$ cat src/rtl/simon_pkg.sv
`default_nettype none
// ============================================================================
// Package : simon_pkg
// Shared state encoding, one-hot decode and LFSR tap masks for the Simon game.
// Rev     : 1.0
// ============================================================================
package simon_pkg;

    localparam logic [2:0] c_ST_IDLE     = 3'd0;
    localparam logic [2:0] c_ST_GEN      = 3'd1;
    localparam logic [2:0] c_ST_SHOW_ON  = 3'd2;
    localparam logic [2:0] c_ST_SHOW_GAP = 3'd3;
    localparam logic [2:0] c_ST_WAIT_KEY = 3'd4;
    localparam logic [2:0] c_ST_ECHO     = 3'd5;
    localparam logic [2:0] c_ST_WIN      = 3'd6;
    localparam logic [2:0] c_ST_LOSE     = 3'd7;

    function automatic logic [15:0] onehot16(input logic [3:0] idx);
        onehot16 = 16'd1 << idx;
    endfunction

    // Right-shifting Galois feedback masks of maximal-length polynomials
    function automatic logic [63:0] lfsr_taps(input int width);
        case (width)
            3:       lfsr_taps = 64'h6;
            4:       lfsr_taps = 64'hC;
            5:       lfsr_taps = 64'h14;
            6:       lfsr_taps = 64'h30;
            7:       lfsr_taps = 64'h60;
            8:       lfsr_taps = 64'hB8;
            16:      lfsr_taps = 64'hB400;
            24:      lfsr_taps = 64'hE10000;
            32:      lfsr_taps = 64'hA3000000;
            default: lfsr_taps = 64'd1 << (width - 1);
        endcase
    endfunction

endpackage
`default_nettype wire

$ cat src/rtl/simon_lfsr.sv
`default_nettype none
// ============================================================================
// Module : simon_lfsr
// Free-running Galois LFSR, advances every clock, reloads SEED on reset.
// Rev    : 1.0
// ============================================================================
module simon_lfsr
    import simon_pkg::*;
#(
    parameter int                LFSR_W = 16,
    parameter logic [LFSR_W-1:0] SEED   = 16'hACE1
) (
    input  logic              clock,
    input  logic              n_reset,
    output logic [LFSR_W-1:0] q
);

    localparam logic [LFSR_W-1:0] c_TAPS = LFSR_W'(lfsr_taps(LFSR_W));

    always_ff @(posedge clock or negedge n_reset) begin
        if (!n_reset) begin
            q <= SEED;
        end else begin
            q <= (q >> 1) ^ (q[0] ? c_TAPS : '0);
        end
    end

endmodule
`default_nettype wire

$ cat src/rtl/simon_game_ctrl.sv
`default_nettype none
// ============================================================================
// Module : simon_game_ctrl
// Simon memory-game controller: grows a random sequence, plays it, checks echoes.
// Build option SIMON_TIMEOUT_EN: lose after TIMEOUT_CYC idle cycles in WAIT_KEY.
// Rev    : 1.0
// ============================================================================
module simon_game_ctrl
    import simon_pkg::*;
#(
    parameter int                N_CH     = 4,
    parameter int                MAX_LEN  = 16,
    parameter int                SHOW_CYC = 25000000,
    parameter int                GAP_CYC  = 12500000,
    parameter int                LFSR_W   = 16,
    parameter logic [LFSR_W-1:0] SEED     = 16'hACE1
`ifdef SIMON_TIMEOUT_EN
    ,
    parameter int                TIMEOUT_CYC = 250000000
`endif
) (
    input  logic                         clock,
    input  logic                         n_reset,
    input  logic                         start,
    input  logic [N_CH-1:0]              key,
    output logic [N_CH-1:0]              led,
    output logic                         busy,
    output logic                         won,
    output logic                         lost,
    output logic [$clog2(MAX_LEN+1)-1:0] level
);

    localparam int c_IDX_W = $clog2(N_CH);
    localparam int c_LVL_W = $clog2(MAX_LEN + 1);
    localparam int c_PTR_W = (MAX_LEN > 1) ? $clog2(MAX_LEN) : 1;
`ifdef SIMON_TIMEOUT_EN
    localparam int c_TMO_CYC = TIMEOUT_CYC;
`else
    localparam int c_TMO_CYC = 1;
`endif
    localparam int c_MAX_SG  = (SHOW_CYC > GAP_CYC) ? SHOW_CYC : GAP_CYC;
    localparam int c_CNT_MAX = (c_MAX_SG > c_TMO_CYC) ? c_MAX_SG : c_TMO_CYC;
    localparam int c_CNT_W   = $clog2(c_CNT_MAX + 1);

    localparam logic [c_CNT_W-1:0] c_SHOW_LD = c_CNT_W'(SHOW_CYC - 1);
    localparam logic [c_CNT_W-1:0] c_GAP_LD  = c_CNT_W'(GAP_CYC - 1);
    localparam logic [c_CNT_W-1:0] c_TMO_LD  = c_CNT_W'(c_TMO_CYC - 1);

    logic [2:0]         r_state;
    logic [c_LVL_W-1:0] r_level;
    logic [c_PTR_W-1:0] r_pos;
    logic [c_CNT_W-1:0] r_cnt;
    logic               r_flash;
    logic               r_start_d;
    logic [N_CH-1:0]    r_key_d;
    logic [c_IDX_W-1:0] r_seq [MAX_LEN];

    logic [LFSR_W-1:0]  w_lfsr;
    logic [c_IDX_W-1:0] w_new;
    logic               w_start_rise;
    logic [N_CH-1:0]    w_key_rise;
    logic [N_CH-1:0]    w_cur_oh;
    logic [c_LVL_W-1:0] w_pos_inc;
    logic               w_more;
    logic               w_cnt_done;

    simon_lfsr #(
        .LFSR_W (LFSR_W),
        .SEED   (SEED)
    ) u_lfsr (
        .clock   (clock),
        .n_reset (n_reset),
        .q       (w_lfsr)
    );

    assign w_new        = c_IDX_W'(w_lfsr);
    assign w_start_rise = start & ~r_start_d;
    assign w_key_rise   = key & ~r_key_d;
    assign w_cur_oh     = N_CH'(onehot16(4'(r_seq[r_pos])));
    assign w_pos_inc    = c_LVL_W'(r_pos) + c_LVL_W'(1);
    assign w_more       = (w_pos_inc < r_level);
    assign w_cnt_done   = (r_cnt == '0);

    // Sequence storage needs no reset: entries are only read after being written
    always_ff @(posedge clock) begin
        if (r_state == c_ST_GEN) begin
            r_seq[r_level[c_PTR_W-1:0]] <= w_new;
        end
    end

    always_ff @(posedge clock or negedge n_reset) begin
        if (!n_reset) begin
            r_state   <= c_ST_IDLE;
            r_level   <= '0;
            r_pos     <= '0;
            r_cnt     <= '0;
            r_flash   <= 1'b0;
            r_start_d <= 1'b0;
            r_key_d   <= '0;
        end else begin
            r_start_d <= start;
            r_key_d   <= key;
            case (r_state)
                c_ST_IDLE, c_ST_WIN, c_ST_LOSE: begin
                    if (r_state == c_ST_LOSE) begin
                        if (!w_cnt_done) r_cnt   <= r_cnt - c_CNT_W'(1);
                        else             r_flash <= 1'b0;
                    end
                    if (w_start_rise) begin
                        r_level <= '0;
                        r_pos   <= '0;
                        r_flash <= 1'b0;
                        r_state <= c_ST_GEN;
                    end
                end
                c_ST_GEN: begin
                    r_level <= r_level + c_LVL_W'(1);
                    r_pos   <= '0;
                    r_cnt   <= c_SHOW_LD;
                    r_state <= c_ST_SHOW_ON;
                end
                c_ST_SHOW_ON: begin
                    if (!w_cnt_done) begin
                        r_cnt <= r_cnt - c_CNT_W'(1);
                    end else begin
                        r_cnt   <= c_GAP_LD;
                        r_state <= c_ST_SHOW_GAP;
                    end
                end
                c_ST_SHOW_GAP: begin
                    if (!w_cnt_done) begin
                        r_cnt <= r_cnt - c_CNT_W'(1);
                    end else if (w_more) begin
                        r_pos   <= r_pos + c_PTR_W'(1);
                        r_cnt   <= c_SHOW_LD;
                        r_state <= c_ST_SHOW_ON;
                    end else begin
                        r_pos   <= '0;
                        r_cnt   <= c_TMO_LD;
                        r_state <= c_ST_WAIT_KEY;
                    end
                end
                c_ST_WAIT_KEY: begin
                    // A lone edge on the expected channel is the only accepted press
                    if (w_key_rise != '0) begin
                        r_cnt <= c_SHOW_LD;
                        if (w_key_rise == w_cur_oh) begin
                            r_state <= c_ST_ECHO;
                        end else begin
                            r_flash <= 1'b1;
                            r_state <= c_ST_LOSE;
                        end
                    end
`ifdef SIMON_TIMEOUT_EN
                    else if (w_cnt_done) begin
                        r_cnt   <= c_SHOW_LD;
                        r_flash <= 1'b1;
                        r_state <= c_ST_LOSE;
                    end else begin
                        r_cnt <= r_cnt - c_CNT_W'(1);
                    end
`endif
                end
                c_ST_ECHO: begin
                    if (!w_cnt_done) begin
                        r_cnt <= r_cnt - c_CNT_W'(1);
                    end else begin
                        r_pos <= r_pos + c_PTR_W'(1);
                        if (w_more) begin
                            r_cnt   <= c_TMO_LD;
                            r_state <= c_ST_WAIT_KEY;
                        end else if (r_level == c_LVL_W'(MAX_LEN)) begin
                            r_state <= c_ST_WIN;
                        end else begin
                            r_state <= c_ST_GEN;
                        end
                    end
                end
                default: r_state <= c_ST_IDLE;
            endcase
        end
    end

    always_comb begin
        led = '0;
        case (r_state)
            c_ST_SHOW_ON, c_ST_ECHO: led = w_cur_oh;
            c_ST_WIN:                led = '1;
            c_ST_LOSE:               led = {N_CH{r_flash}};
            default:                 led = '0;
        endcase
    end

    assign busy  = (r_state != c_ST_IDLE) && (r_state != c_ST_WIN) && (r_state != c_ST_LOSE);
    assign won   = (r_state == c_ST_WIN);
    assign lost  = (r_state == c_ST_LOSE);
    assign level = r_level;

endmodule
`default_nettype wire

$ cat config.mk
export PLATFORM = ihp-sg13g2
export DESIGN_NAME = simon_game_ctrl
export DESIGN_NICKNAME = d
export VERILOG_FILES = /design/src/rtl/simon_pkg.sv /design/src/rtl/simon_lfsr.sv /design/src/rtl/simon_game_ctrl.sv
export SDC_FILE = /design/constraint.sdc
export NUM_CORES = 1
export LEC_CHECK = 0
export BUFFER_PORTS_ARGS = -buffer_cell sg13g2_buf_4
export CORE_MARGIN = 18
export CORE_UTILIZATION = 35
export DETAILED_ROUTE_END_ITERATION = 8
export RECOVER_POWER = 25
export SLEW_MARGIN = 30
export SYNTH_ARGS = -nofsm -noshare
export SYNTH_HDL_FRONTEND = slang
export SYNTH_SLANG_ARGS = --single-unit
$ cat constraint.sdc
create_clock -name clock -period 2.98 [get_ports clock]
set_clock_uncertainty 0.15 [all_clocks]
set_input_delay 0.149 -clock clock [delete_from_list [all_inputs] [get_ports clock]]
set_output_delay 0.149 -clock clock [all_outputs]
set_load 0.02 [all_outputs]
==> results of run 1 <==
-- timing repair --
item                                   in CTS  in global routing
hold buffers                                5                  0
setup buffers                               0                  0
endpoints found under the hold margin       5                  0
gates resized for setup                     0                  0
-- worst min path at each step --
stage / startpoint / end / depth (start not counted)
after floorplan: key[0] / r_key_d[0] / 0
after global placement: u_lfsr.q[9] / u_lfsr.q[8] / 0
after detailed placement: u_lfsr.q[4] / u_lfsr.q[3] / 0
after CTS: u_lfsr.q[7] / u_lfsr.q[6] / 0
after global routing: u_lfsr.q[6] / u_lfsr.q[5] / 0
final: u_lfsr.q[2] / u_lfsr.q[1] / 0
-- critical path: stages, from the launching register on --
cell and delay (ns):
dfrbpq_1 0.32, buf_1 0.27, nand2b_1 0.14, a21oi_1 0.07, nor4_1 0.20, o21ai_1 0.12, buf_1 0.16, a221oi_1 0.43
and3_1 0.22, a21oi_1 0.04
-- cell usage after synthesis (4+ instances only) --
| master | instances | area, um2 |
|---|---|---|
| nand2_1 | 72 | 523 |
| o21ai_1 | 79 | 717 |
| mux4_1 | 10 | 381 |
| dfrbpq_1 | 91 | 4460 |
| nand3_1 | 27 | 245 |
| nand2b_1 | 18 | 163 |
| and3_1 | 7 | 88.9 |
| and2_1 | 8 | 72.6 |
| nand3b_1 | 8 | 102 |
| a21oi_1 | 37 | 336 |
| buf_2 | 16 | 145 |
| nor3_1 | 12 | 109 |
| a22oi_1 | 7 | 75.9 |
| a21o_1 | 6 | 76.2 |
| nand4_1 | 14 | 152 |
| nor2b_1 | 10 | 90.7 |
| mux2_1 | 6 | 109 |
| inv_1 | 29 | 158 |
| nor2_1 | 37 | 269 |
| nor4_1 | 7 | 76.2 |
| buf_1 | 17 | 123 |
| nor4_2 | 4 | 87.1 |
| buf_4 | 5 | 72.6 |
-- power by group through the flow --
| stage | Combinational [mW] | Sequential [mW] | Clock (mW) |
|---|---|---|---|
| final | 1.30 | 2.17 | 1.19 |
| after floorplan | 1.00 | 2.14 | 0 |
| after detailed placement | 1.29 | 2.19 | 0 |
| after CTS | 1.30 | 2.17 | 1.21 |
| after global routing | 1.45 | 2.20 | 1.25 |
| after global placement | 1.25 | 2.18 | 0 |
-- logic make-up (layout without fill, tap and decap cells) --
family,Yosys count,count (layout)
mux,16,16
xor+xnor,4,4
simple gates,236,236
buf+inv,68,116
flops,91,91
compound gates,131,131
other cells,1,32
-- sequential cells by signal, indices dropped and copies added (netlist names) --
name	cells
r_seq	32
r_cnt	25
u_lfsr.q	16
level	5
r_key_d	4
r_pos	4
r_state	3
r_flash	1
r_start_d	1
-- cell usage in the layout (no fill, tap or decap) --
cell and count:
dfrbpq_1 91, o21ai_1 79, nand2_1 72, buf_1 42
nor2_1 37, a21oi_1 37, inv_1 34, tiehi 32
nand3_1 27, nand2b_1 18, buf_16 16, nand4_1 14
nor3_1 12, buf_4 12, mux4_1 10, nor2b_1 10
and2_1 8, nand3b_1 8, nor4_1 7, and3_1 7
a22oi_1 7, mux2_1 6, a21o_1 6, dlygate4sd2_1 6
dlygate4sd3_1 5, nor4_2 4, xor2_1 3, or2_1 3
nand2_2 3, or3_1 2, and4_1 2, a221oi_1 2
xnor2_1 1, nor3_2 1, or4_1 1, buf_8 1
-- area by class of cell --
type                            instances  area, um2
Multi-Input combinational cell        387       3900
Fill cell                            1465      14400
Clock buffer                           17        749
Inverter                               29        158
Clock inverter                          5       27.2
Tie cell                               32        232
Sequential cell                        91       4460
Timing Repair Buffer                   65        648
-- layer usage --
layer	share of wire, %	GRT usage, %	wire [um]	vias to the layer above
Metal3	46	9.23	7160	97
Metal5	0	0	0	-
Metal1	-	-	-	2103
Metal4	2.7	0	415	0
Metal2	52	14.0	8050	1901
==> flow_metrics.py, run 1 <==
metrics = {
    "synth": {
        "synth-simple-area-share_pct": 23.9,
        "ys_seq_area_share_pct": 50.1,
        "syn-mean-instance-area_um2": 16.3,
        "synth_comb_area_leader": "simple AND/OR/NAND/NOR gates",
        "ys_ff_latch": 91,
        "synth_ff_type": "dfrbpq_1",
        "synth_warnings": 1,
        "ys_types": 34,
        "synth_compound_area_share_pct": 13.9,
        "syn_area_um2": 8890,
        "synthXorXnorAreaFrac_pct": 0.653,
        "synth.area.mux_share_pct": 5.51,
        "synthCells": 547,
    },
    "clocking": {
        "root_buffer": "buf_8",
        "cts_tree": "done",
        "numCtsBuffers": 17,
        "clockBufferDepth": 2,
        "path_clk_slew_ns": 0.03,
        "htreeDepth": 4,
        "clock-sinks": 91,
        "clk_latency_ns": 0.30,
    },
    "cells_and_area": {
        "post-route-util_pct": 41.3,
        "drive_gt1_share_pct": 5.91,
        "antenna_cells": 0,
        "instances_no_fill": 626,
        "final_nets": 630,
        "final_cell_area_um2": 10200,
        "area_growth_pct": 14.4,
    },
    "worst_setup_path": {
        "setup.worst_path.end": "r_cnt[0]",
        "endpoint_kind": "flop",
        "critical_path_class": "reg2reg",
        "cp_max_fo": 8,
        "crit_start": "r_pos[1]",
        "required_ns": 3.01,
        "r2r_slack_ns": 0.73,
        "critPathLaunchType": "flop",
        "worstReg2RegEnd": "r_cnt[0]",
        "ff2ff_path_depth": 9,
        "cp_data_arrival_time_ns": 2.27,
        "r2r_start": "r_pos[1]",
    },
    "floorplanning": {
        "io_pins": 19,
        "core_area_um2": 24600,
        "rows": 41,
        "die_w_um": 195,
        "start_util_pct": 36.1,
        "tap_cells": 0,
        "die-area_um2": 38200,
        "die_h_um": 195,
    },
    "pwr": {
        "p_seq_share_pct": 46.6,
        "p_per_area_nw_per_um2": 458,
        "total_leakage_power_nw": 964,
        "p_int_mw": 3.36,
        "total_power_mw": 4.66,
        "p_clk_share_pct": 25.5,
        "netSwitchingFraction_pct": 27.9,
        "combinationalPowerShare_pct": 27.9,
        "net-switching-power_mw": 1.30,
        "ir_worst_vdd_mv": 6.35,
    },
    "drt": {
        "first_pass_iters": 4,
        "vias": 4101,
        "wire_per_inst_um": 25.0,
        "antenna_left": 0,
        "totalWireLength_um": 15600,
        "drt-vias-per-instance": 6.55,
        "drtIter0Drc": 192,
        "drc": 0,
    },
    "sta": {
        "finalHoldViolCount": 0,
        "drv_fanout": 1,
        "worstMarginPinSlew_ns": 0.482,
        "timing.final.crit_share_pct": 75.4,
        "slew_headroom_pct": 80.8,
        "whs_ns": 0.0445,
        "tns_ns": 0,
        "fin_crit_ns": 2.25,
        "setup_ws_ns": 0.733,
        "slew_violations": 0,
        "final-setup-viol-count": 0,
        "fmax_mhz": 445,
        "rsz0062_at_grt": "false",
    },
    "place": {
        "io_buffer_count": 18,
        "place_hpwl_um": 11900,
        "post-place-ws_ns": 0.743,
        "gp_congestion": 0.457,
        "dpl.cell_count": 599,
        "dpl_cell_area_um2": 9320,
    },
    "job": {
        "maxCapViolCount": 0,
    },
    "hold_path": {
        "hold_path.class": "reg2reg",
    },
    "grt": {
        "grt_pass1_vias": 4071,
        "grt_max_degree": 17,
        "antenna_found_initial": 0,
        "grt_usage_pct": 5.67,
        "overflow": 0,
        "grt_pass1_wl_um": 25700,
    },
    "run_status": {
        "violations": "max-fanout violations",
        "outcome": "finished with violations",
    },
}
No activity file was read; power rests on OpenSTA's default activity.
==> run 2: changes to the inputs <==
==> constraint.sdc (replaced) <==
create_clock -name clock -period 1.8 [get_ports clock]
set_clock_uncertainty 0.15 [all_clocks]
set_input_delay 0.09 -clock clock [delete_from_list [all_inputs] [get_ports clock]]
set_output_delay 0.09 -clock clock [all_outputs]
set_load 0.02 [all_outputs]
==> run 2 against run 1 <==
Effect of this change: register-to-register slack worse by 0.68 ns; combinational power up 92%; the flow still finishes with violations (max-fanout violations); hold slack worse by 0.0015 ns; critical endpoint is now r_pos[1]; flip-flop and latch count unchanged.
==> flow_metrics.py, run 2 (same netlist as run 1, synthesis figures left out) <==
metrics = {
    "sta": {
        "fin_crit_ns": 1.74,
        "timing.final.crit_share_pct": 96.9,
        "rsz0062_at_grt": "true",
        "drv_fanout": 1,
        "finalHoldViolCount": 0,
        "worstMarginPinSlew_ns": 0.372,
        "whs_ns": 0.0430,
        "final-setup-viol-count": 0,
        "tns_ns": 0,
        "slew_violations": 0,
        "slew_headroom_pct": 85.2,
        "fmax_mhz": 573,
    },
    "drt": {
        "totalWireLength_um": 16900,
        "drc": 0,
        "drtIter0Drc": 249,
        "drt-vias-per-instance": 6.42,
        "vias": 4356,
        "wl_metal3_um": 7180,
        "wl_metal2_um": 8960,
        "antenna_left": 0,
        "wl_metal4_um": 719,
        "first_pass_iters": 4,
        "wire_per_inst_um": 24.8,
    },
    "clocking": {
        "root_buffer": "buf_8",
        "cts_tree": "done",
        "numCtsBuffers": 17,
        "clockBufferDepth": 2,
        "clk_latency_ns": 0.30,
        "clock-sinks": 91,
        "path_clk_slew_ns": 0.03,
        "htreeDepth": 4,
    },
    "grt": {
        "antenna_found_initial": 0,
        "grt_max_degree": 17,
        "grt_pass1_wl_um": 26600,
        "grt_pass1_vias": 4238,
        "grt_usage_pct": 5.91,
        "overflow": 0,
    },
    "worst_setup_path": {
        "endpoint_kind": "flop",
        "setup.worst_path.end": "r_pos[1]",
        "r2r_slack_ns": 0.06,
        "r2r_start": "r_pos[0]",
        "worstReg2RegEnd": "r_pos[1]",
        "cp_data_arrival_time_ns": 1.75,
        "required_ns": 1.81,
        "crit_start": "r_pos[0]",
        "critPathLaunchType": "flop",
        "ff2ff_path_depth": 10,
        "cp_max_fo": 6,
        "critical_path_class": "reg2reg",
    },
    "pwr": {
        "netSwitchingFraction_pct": 28.2,
        "total_leakage_power_nw": 931,
        "combinationalPowerShare_pct": 30.8,
        "ir_worst_vdd_mv": 14.2,
        "p_clk_share_pct": 24.3,
        "p_per_area_nw_per_um2": 752,
        "total_power_mw": 8.11,
        "p_int_mw": 5.81,
        "p_seq_share_pct": 44.9,
        "net-switching-power_mw": 2.29,
    },
    "run_status": {
        "outcome": "finished with violations",
        "violations": "max-fanout violations",
    },
    "cells_and_area": {
        "n_fill_cell": 1473,
        "area_growth_pct": 21.1,
        "final_cell_area_um2": 10800,
        "multi_input_area_um2": 3960,
        "antenna_cells": 0,
        "drive_gt1_share_pct": 10.8,
        "largest_register_ffs": 32,
        "final_common_cell": "dfrbpq_1",
        "final_nets": 683,
        "mostFrequentLayoutCells": "dfrbpq_1 (86), o21ai_1 (79), buf_1 (74), nand2_1 (71), nor2_1 (37)",
        "regArea_um2": 4470,
    },
    "place": {
        "dpl_cell_area_um2": 9500,
        "io_buffer_count": 18,
        "gp_congestion": 0.458,
        "place_hpwl_um": 12600,
    },
    "floorplanning": {
        "die-area_um2": 38200,
        "start_util_pct": 36.1,
        "rows": 41,
        "tap_cells": 0,
        "io_pins": 19,
        "die_h_um": 195,
        "core_area_um2": 24600,
        "die_w_um": 195,
    },
    "hold_path": {
        "hold_path.class": "reg2reg",
    },
    "job": {
        "maxCapViolCount": 0,
    },
}
## run 2: changes by cell type in the layout (fill, tap and decap cells not counted), moves of 2 or more
cell      change
buf_1        +32
buf_2        +11
buf_4         +5
buf_8         +5
dfrbpq_1      -5
dfrbpq_2      +5
nor4_1        -3
nor4_2        +3
a21oi_1       -2
a21oi_2       +2
## run 2: final cells by class
cell class,instances,share of cell area (%)
clock inverter,5,0.253
tie,32,2.16
sequential,91,41.5
multi-input combinational,387,36.8
clock buffer,17,6.96
inverter,29,1.48
timing repair buffer,118,10.9
## run 2: metrics by stage
stage / cells / utilization, % / worst slack [ns]
2_1_floorplan: 578 / - / 0.201
3_3_place_gp: 620 / 38.6 / 0.0645
3_5_place_dp: 620 / 38.6 / 0.0197
4_1_cts: 651 / 42.4 / 0.00779
5_1_grt: 679 / 43.7 / -0.0510
6_report: 679 / 43.7 / 0.0558
## run 2: per-layer routing
metal	global-route usage [%]	vias to the layer above	share of wire (%)
Metal1	-	2209	-
Metal2	15.1	2009	53
Metal3	9.13	138	43
Metal4	0.104	0	4.3
Metal5	0	-	0
## run 2: repair_timing
item / CTS / global route
setup endpoints to repair: 4 / 36
endpoints found under the hold margin: 11 / 0
pin swaps: 0 / 21
hold buffers: 6 / 0
resized for setup: 6 / 28
setup buffers: 3 / 28
## run 2: worst max-delay path, cell delays in order, from the launching register on
cell,delay (ns)
dfrbpq_2,0.21
buf_1,0.11
buf_1,0.09
and3_1,0.14
a21oi_1,0.05
a22oi_1,0.10
o21ai_1,0.15
buf_2,0.14
o21ai_1,0.22
a21oi_1,0.14
o21ai_1,0.12
## run 2: power by group through the flow
stage                     combinational [mW]  sequential, mW  clock [mW]
after detailed placement                2.21            3.65           0
after CTS                               2.28            3.63        2.00
after global routing                    2.76            3.68        2.07
after floorplan                         1.66            3.54           0
after global placement                  2.15            3.64           0
final                                   2.50            3.64        1.97
## run 2: worst min-delay path by stage
stage | slack [ns] | cells past startpoint | end | from
after CTS | 0.04 | 0 | u_lfsr.q[5] | u_lfsr.q[6]
after detailed placement | 0.04 | 0 | u_lfsr.q[5] | u_lfsr.q[6]
after global routing | 0.04 | 0 | u_lfsr.q[5] | u_lfsr.q[6]
after floorplan | -0.03 | 0 | r_key_d[0] | key[0]
after global placement | 0.03 | 0 | u_lfsr.q[1] | u_lfsr.q[2]
final | 0.04 | 0 | u_lfsr.q[5] | u_lfsr.q[6]
==> run 3: changes to the inputs <==
--- a/config.mk
+++ b/config.mk
@@ -13,4 +13,5 @@
 export SLEW_MARGIN = 30
 export SYNTH_ARGS = -nofsm -noshare
 export SYNTH_HDL_FRONTEND = slang
+export SYNTH_HIERARCHICAL = 1
 export SYNTH_SLANG_ARGS = --single-unit
==> run 3 against run 2 <==
Effect of this change: the run still ends with max-fanout violations unresolved; global-route usage up 0.16 points; die area up 0.30%; clock power about the same; area after synthesis up 0.37%; final cell count down 4.3%; via count down 1.4%; design area up 0.93%; synthesized cell count down 5.5%; critical path type unchanged; highest routed layer is now Metal5.
==> flow_metrics.py, run 3 <==
metrics = {
    "run_status": {
        "outcome": "finished with violations",
        "violations": "max-fanout violations",
    },
    "synth": {
        "syn_area_um2": 8930,
        "synth_warnings": 4,
        "syn-mean-instance-area_um2": 17.3,
        "synthCells": 517,
    },
    "place": {
        "gp_congestion": 0.468,
        "dpl.cell_count": 603,
        "io_buffer_count": 18,
        "place_hpwl_um": 12400,
        "dpl_cell_area_um2": 9640,
    },
    "clocking": {
        "cts_tree": "done",
        "htreeDepth": 4,
        "clockBufferDepth": 2,
        "path_clk_slew_ns": 0.03,
        "clk_latency_ns": 0.30,
        "root_buffer": "buf_8",
        "numCtsBuffers": 17,
        "clock-sinks": 91,
    },
    "job": {
        "maxCapViolCount": 0,
    },
    "sta": {
        "slew_headroom_pct": 87.9,
        "drv_fanout": 1,
        "fmax_mhz": 576,
        "timing.final.crit_share_pct": 96.4,
        "rsz0062_at_grt": "true",
        "finalHoldViolCount": 0,
        "worstMarginPinSlew_ns": 0.303,
        "fin_crit_ns": 1.73,
        "final-setup-viol-count": 0,
        "slew_violations": 0,
    },
    "cells_and_area": {
        "drive_gt1_share_pct": 13.5,
        "area_growth_pct": 21.8,
        "instances_no_fill": 650,
        "antenna_cells": 0,
        "final_nets": 654,
        "final_common_cell": "dfrbpq_1",
        "post-route-util_pct": 43.0,
        "mostFrequentLayoutCells": "dfrbpq_1 (84), buf_1 (70), o21ai_1 (61), nand2_1 (46), inv_1 (41)",
        "final_cell_area_um2": 10900,
        "largest_register_ffs": 32,
    },
    "drt": {
        "first_pass_iters": 5,
        "wl_metal4_um": 670,
        "wl_metal2_um": 8890,
        "antenna_left": 0,
        "drtIter0Drc": 275,
        "drt-vias-per-instance": 6.60,
        "totalWireLength_um": 17000,
        "wire_per_inst_um": 26.1,
        "drc": 0,
        "wl_metal3_um": 7380,
        "vias": 4293,
    },
    "pwr": {
        "p_per_area_nw_per_um2": 430,
        "ir_worst_vdd_mv": 6.24,
        "total_leakage_power_nw": 968,
    },
    "floorplanning": {
        "rows": 42,
        "io_pins": 19,
        "start_util_pct": 35.3,
        "die_h_um": 196,
        "die-area_um2": 38300,
        "tap_cells": 0,
        "core_area_um2": 25300,
        "die_w_um": 196,
    },
    "grt": {
        "grt_max_degree": 17,
        "grt_pass1_wl_um": 27400,
        "antenna_found_initial": 0,
        "grt_usage_pct": 6.08,
        "overflow": 0,
        "grt_pass1_vias": 4292,
    },
    "worst_setup_path": {
        "required_ns": 1.82,
        "path_buf_inv": 3,
        "cp_slowest_cell": "and4_2",
        "endpoint_kind": "flop",
        "critPathTopFamily": "simple AND/OR/NAND/NOR gates",
        "critPathMaxStageDelay_ns": 0.26,
        "cp_max_fo": 6,
        "path_cells": "nor4_1 > and4_2 > nand2_2 > buf_1 > nor2_1 > a221oi_1 > buf_2 > buf_1 > nor2b_1 > nand3_1 > nand3_1",
        "critPathLaunchType": "flop",
        "critical_path_class": "reg2reg",
        "cp_data_arrival_time_ns": 1.76,
    },
    "hold_path": {
        "hold_path.class": "reg2reg",
    },
}
==> run 3: area by class of cell <==
| type | count | area, um2 |
|---|---|---|
| fill | 1504 | 14400 |
| inverter | 38 | 210 |
| timing repair buffer | 112 | 1130 |
| clock buffer | 17 | 749 |
| tie | 32 | 232 |
| multi-input combinational | 355 | 4050 |
| sequential | 91 | 4470 |
| clock inverter | 5 | 27.2 |
==> run 3: stage by stage <==
| step | worst slack (ns) | hold slack (ns) | power [mW] | setup TNS [ns] |
|---|---|---|---|---|
| finish | 0.0652 | 0.0431 | 4.68 | 0 |
| detailed placement | -0.0232 | 0.0345 | 2.72 | -0.0595 |
| CTS | 0.00176 | 0.0417 | 4.71 | 0 |
| floorplan | 0.154 | -0.0278 | 2.69 | 0 |
| global placement | 0.00790 | 0.0352 | 2.72 | 0 |
| global route | -0.0490 | 0.0524 | 4.79 | -0.270 |
==> run 3: report_power, final <==
group	switching (mW)	total, mW	internal (mW)
clock network	0.633	1.97	1.34
registers	0.000948	2.65	2.65
logic	0.0345	0.0557	0.0211
total	0.668	4.68	4.01
==> run 3: path summary, 6_finish.rpt <==
path	start	cells after the start	slack, ns	end
max	r_cnt[8]	11	0.07	r_pos[1]
min	u_lfsr/q[4]	0	0.04	u_lfsr/q[3]
max reg2reg	r_cnt[8]	11	0.07	r_pos[1]
min reg2reg	u_lfsr/q[4]	0	0.04	u_lfsr/q[3]
max in group asynchronous	n_reset	4	0.65	u_lfsr/q[14]
min in group asynchronous	n_reset	2	0.37	r_pos[0]
==> run 3: per-layer routing <==
layer / part of all wire (%) / GRT usage, % / vias to the layer above
Metal5: 0.047 / 0 / -
Metal3: 44 / 9.36 / 121
Metal2: 52 / 15.6 / 2029
Metal4: 4.0 / 0.0693 / 5
Metal1: - / - / 2138
==> run 3: repair_timing <==
| item | CTS | global route |
|---|---|---|
| gates resized for setup | 7 | 36 |
| pin swaps | 0 | 22 |
| hold buffers | 6 | 0 |
| setup buffers | 2 | 18 |
| endpoints found under the setup margin | 8 | 51 |
| endpoints found under the hold margin | 11 | 0 |
==> run 3: worst register-to-register path, delay by kind of cell, from the launching register on <==
kind                   cells  stage delay (ns)
DFF                        1             0.19
AOI/OAI and AO/OA          1             0.12
and+or+nand+nor            7             0.81
buffers and inverters      3             0.34
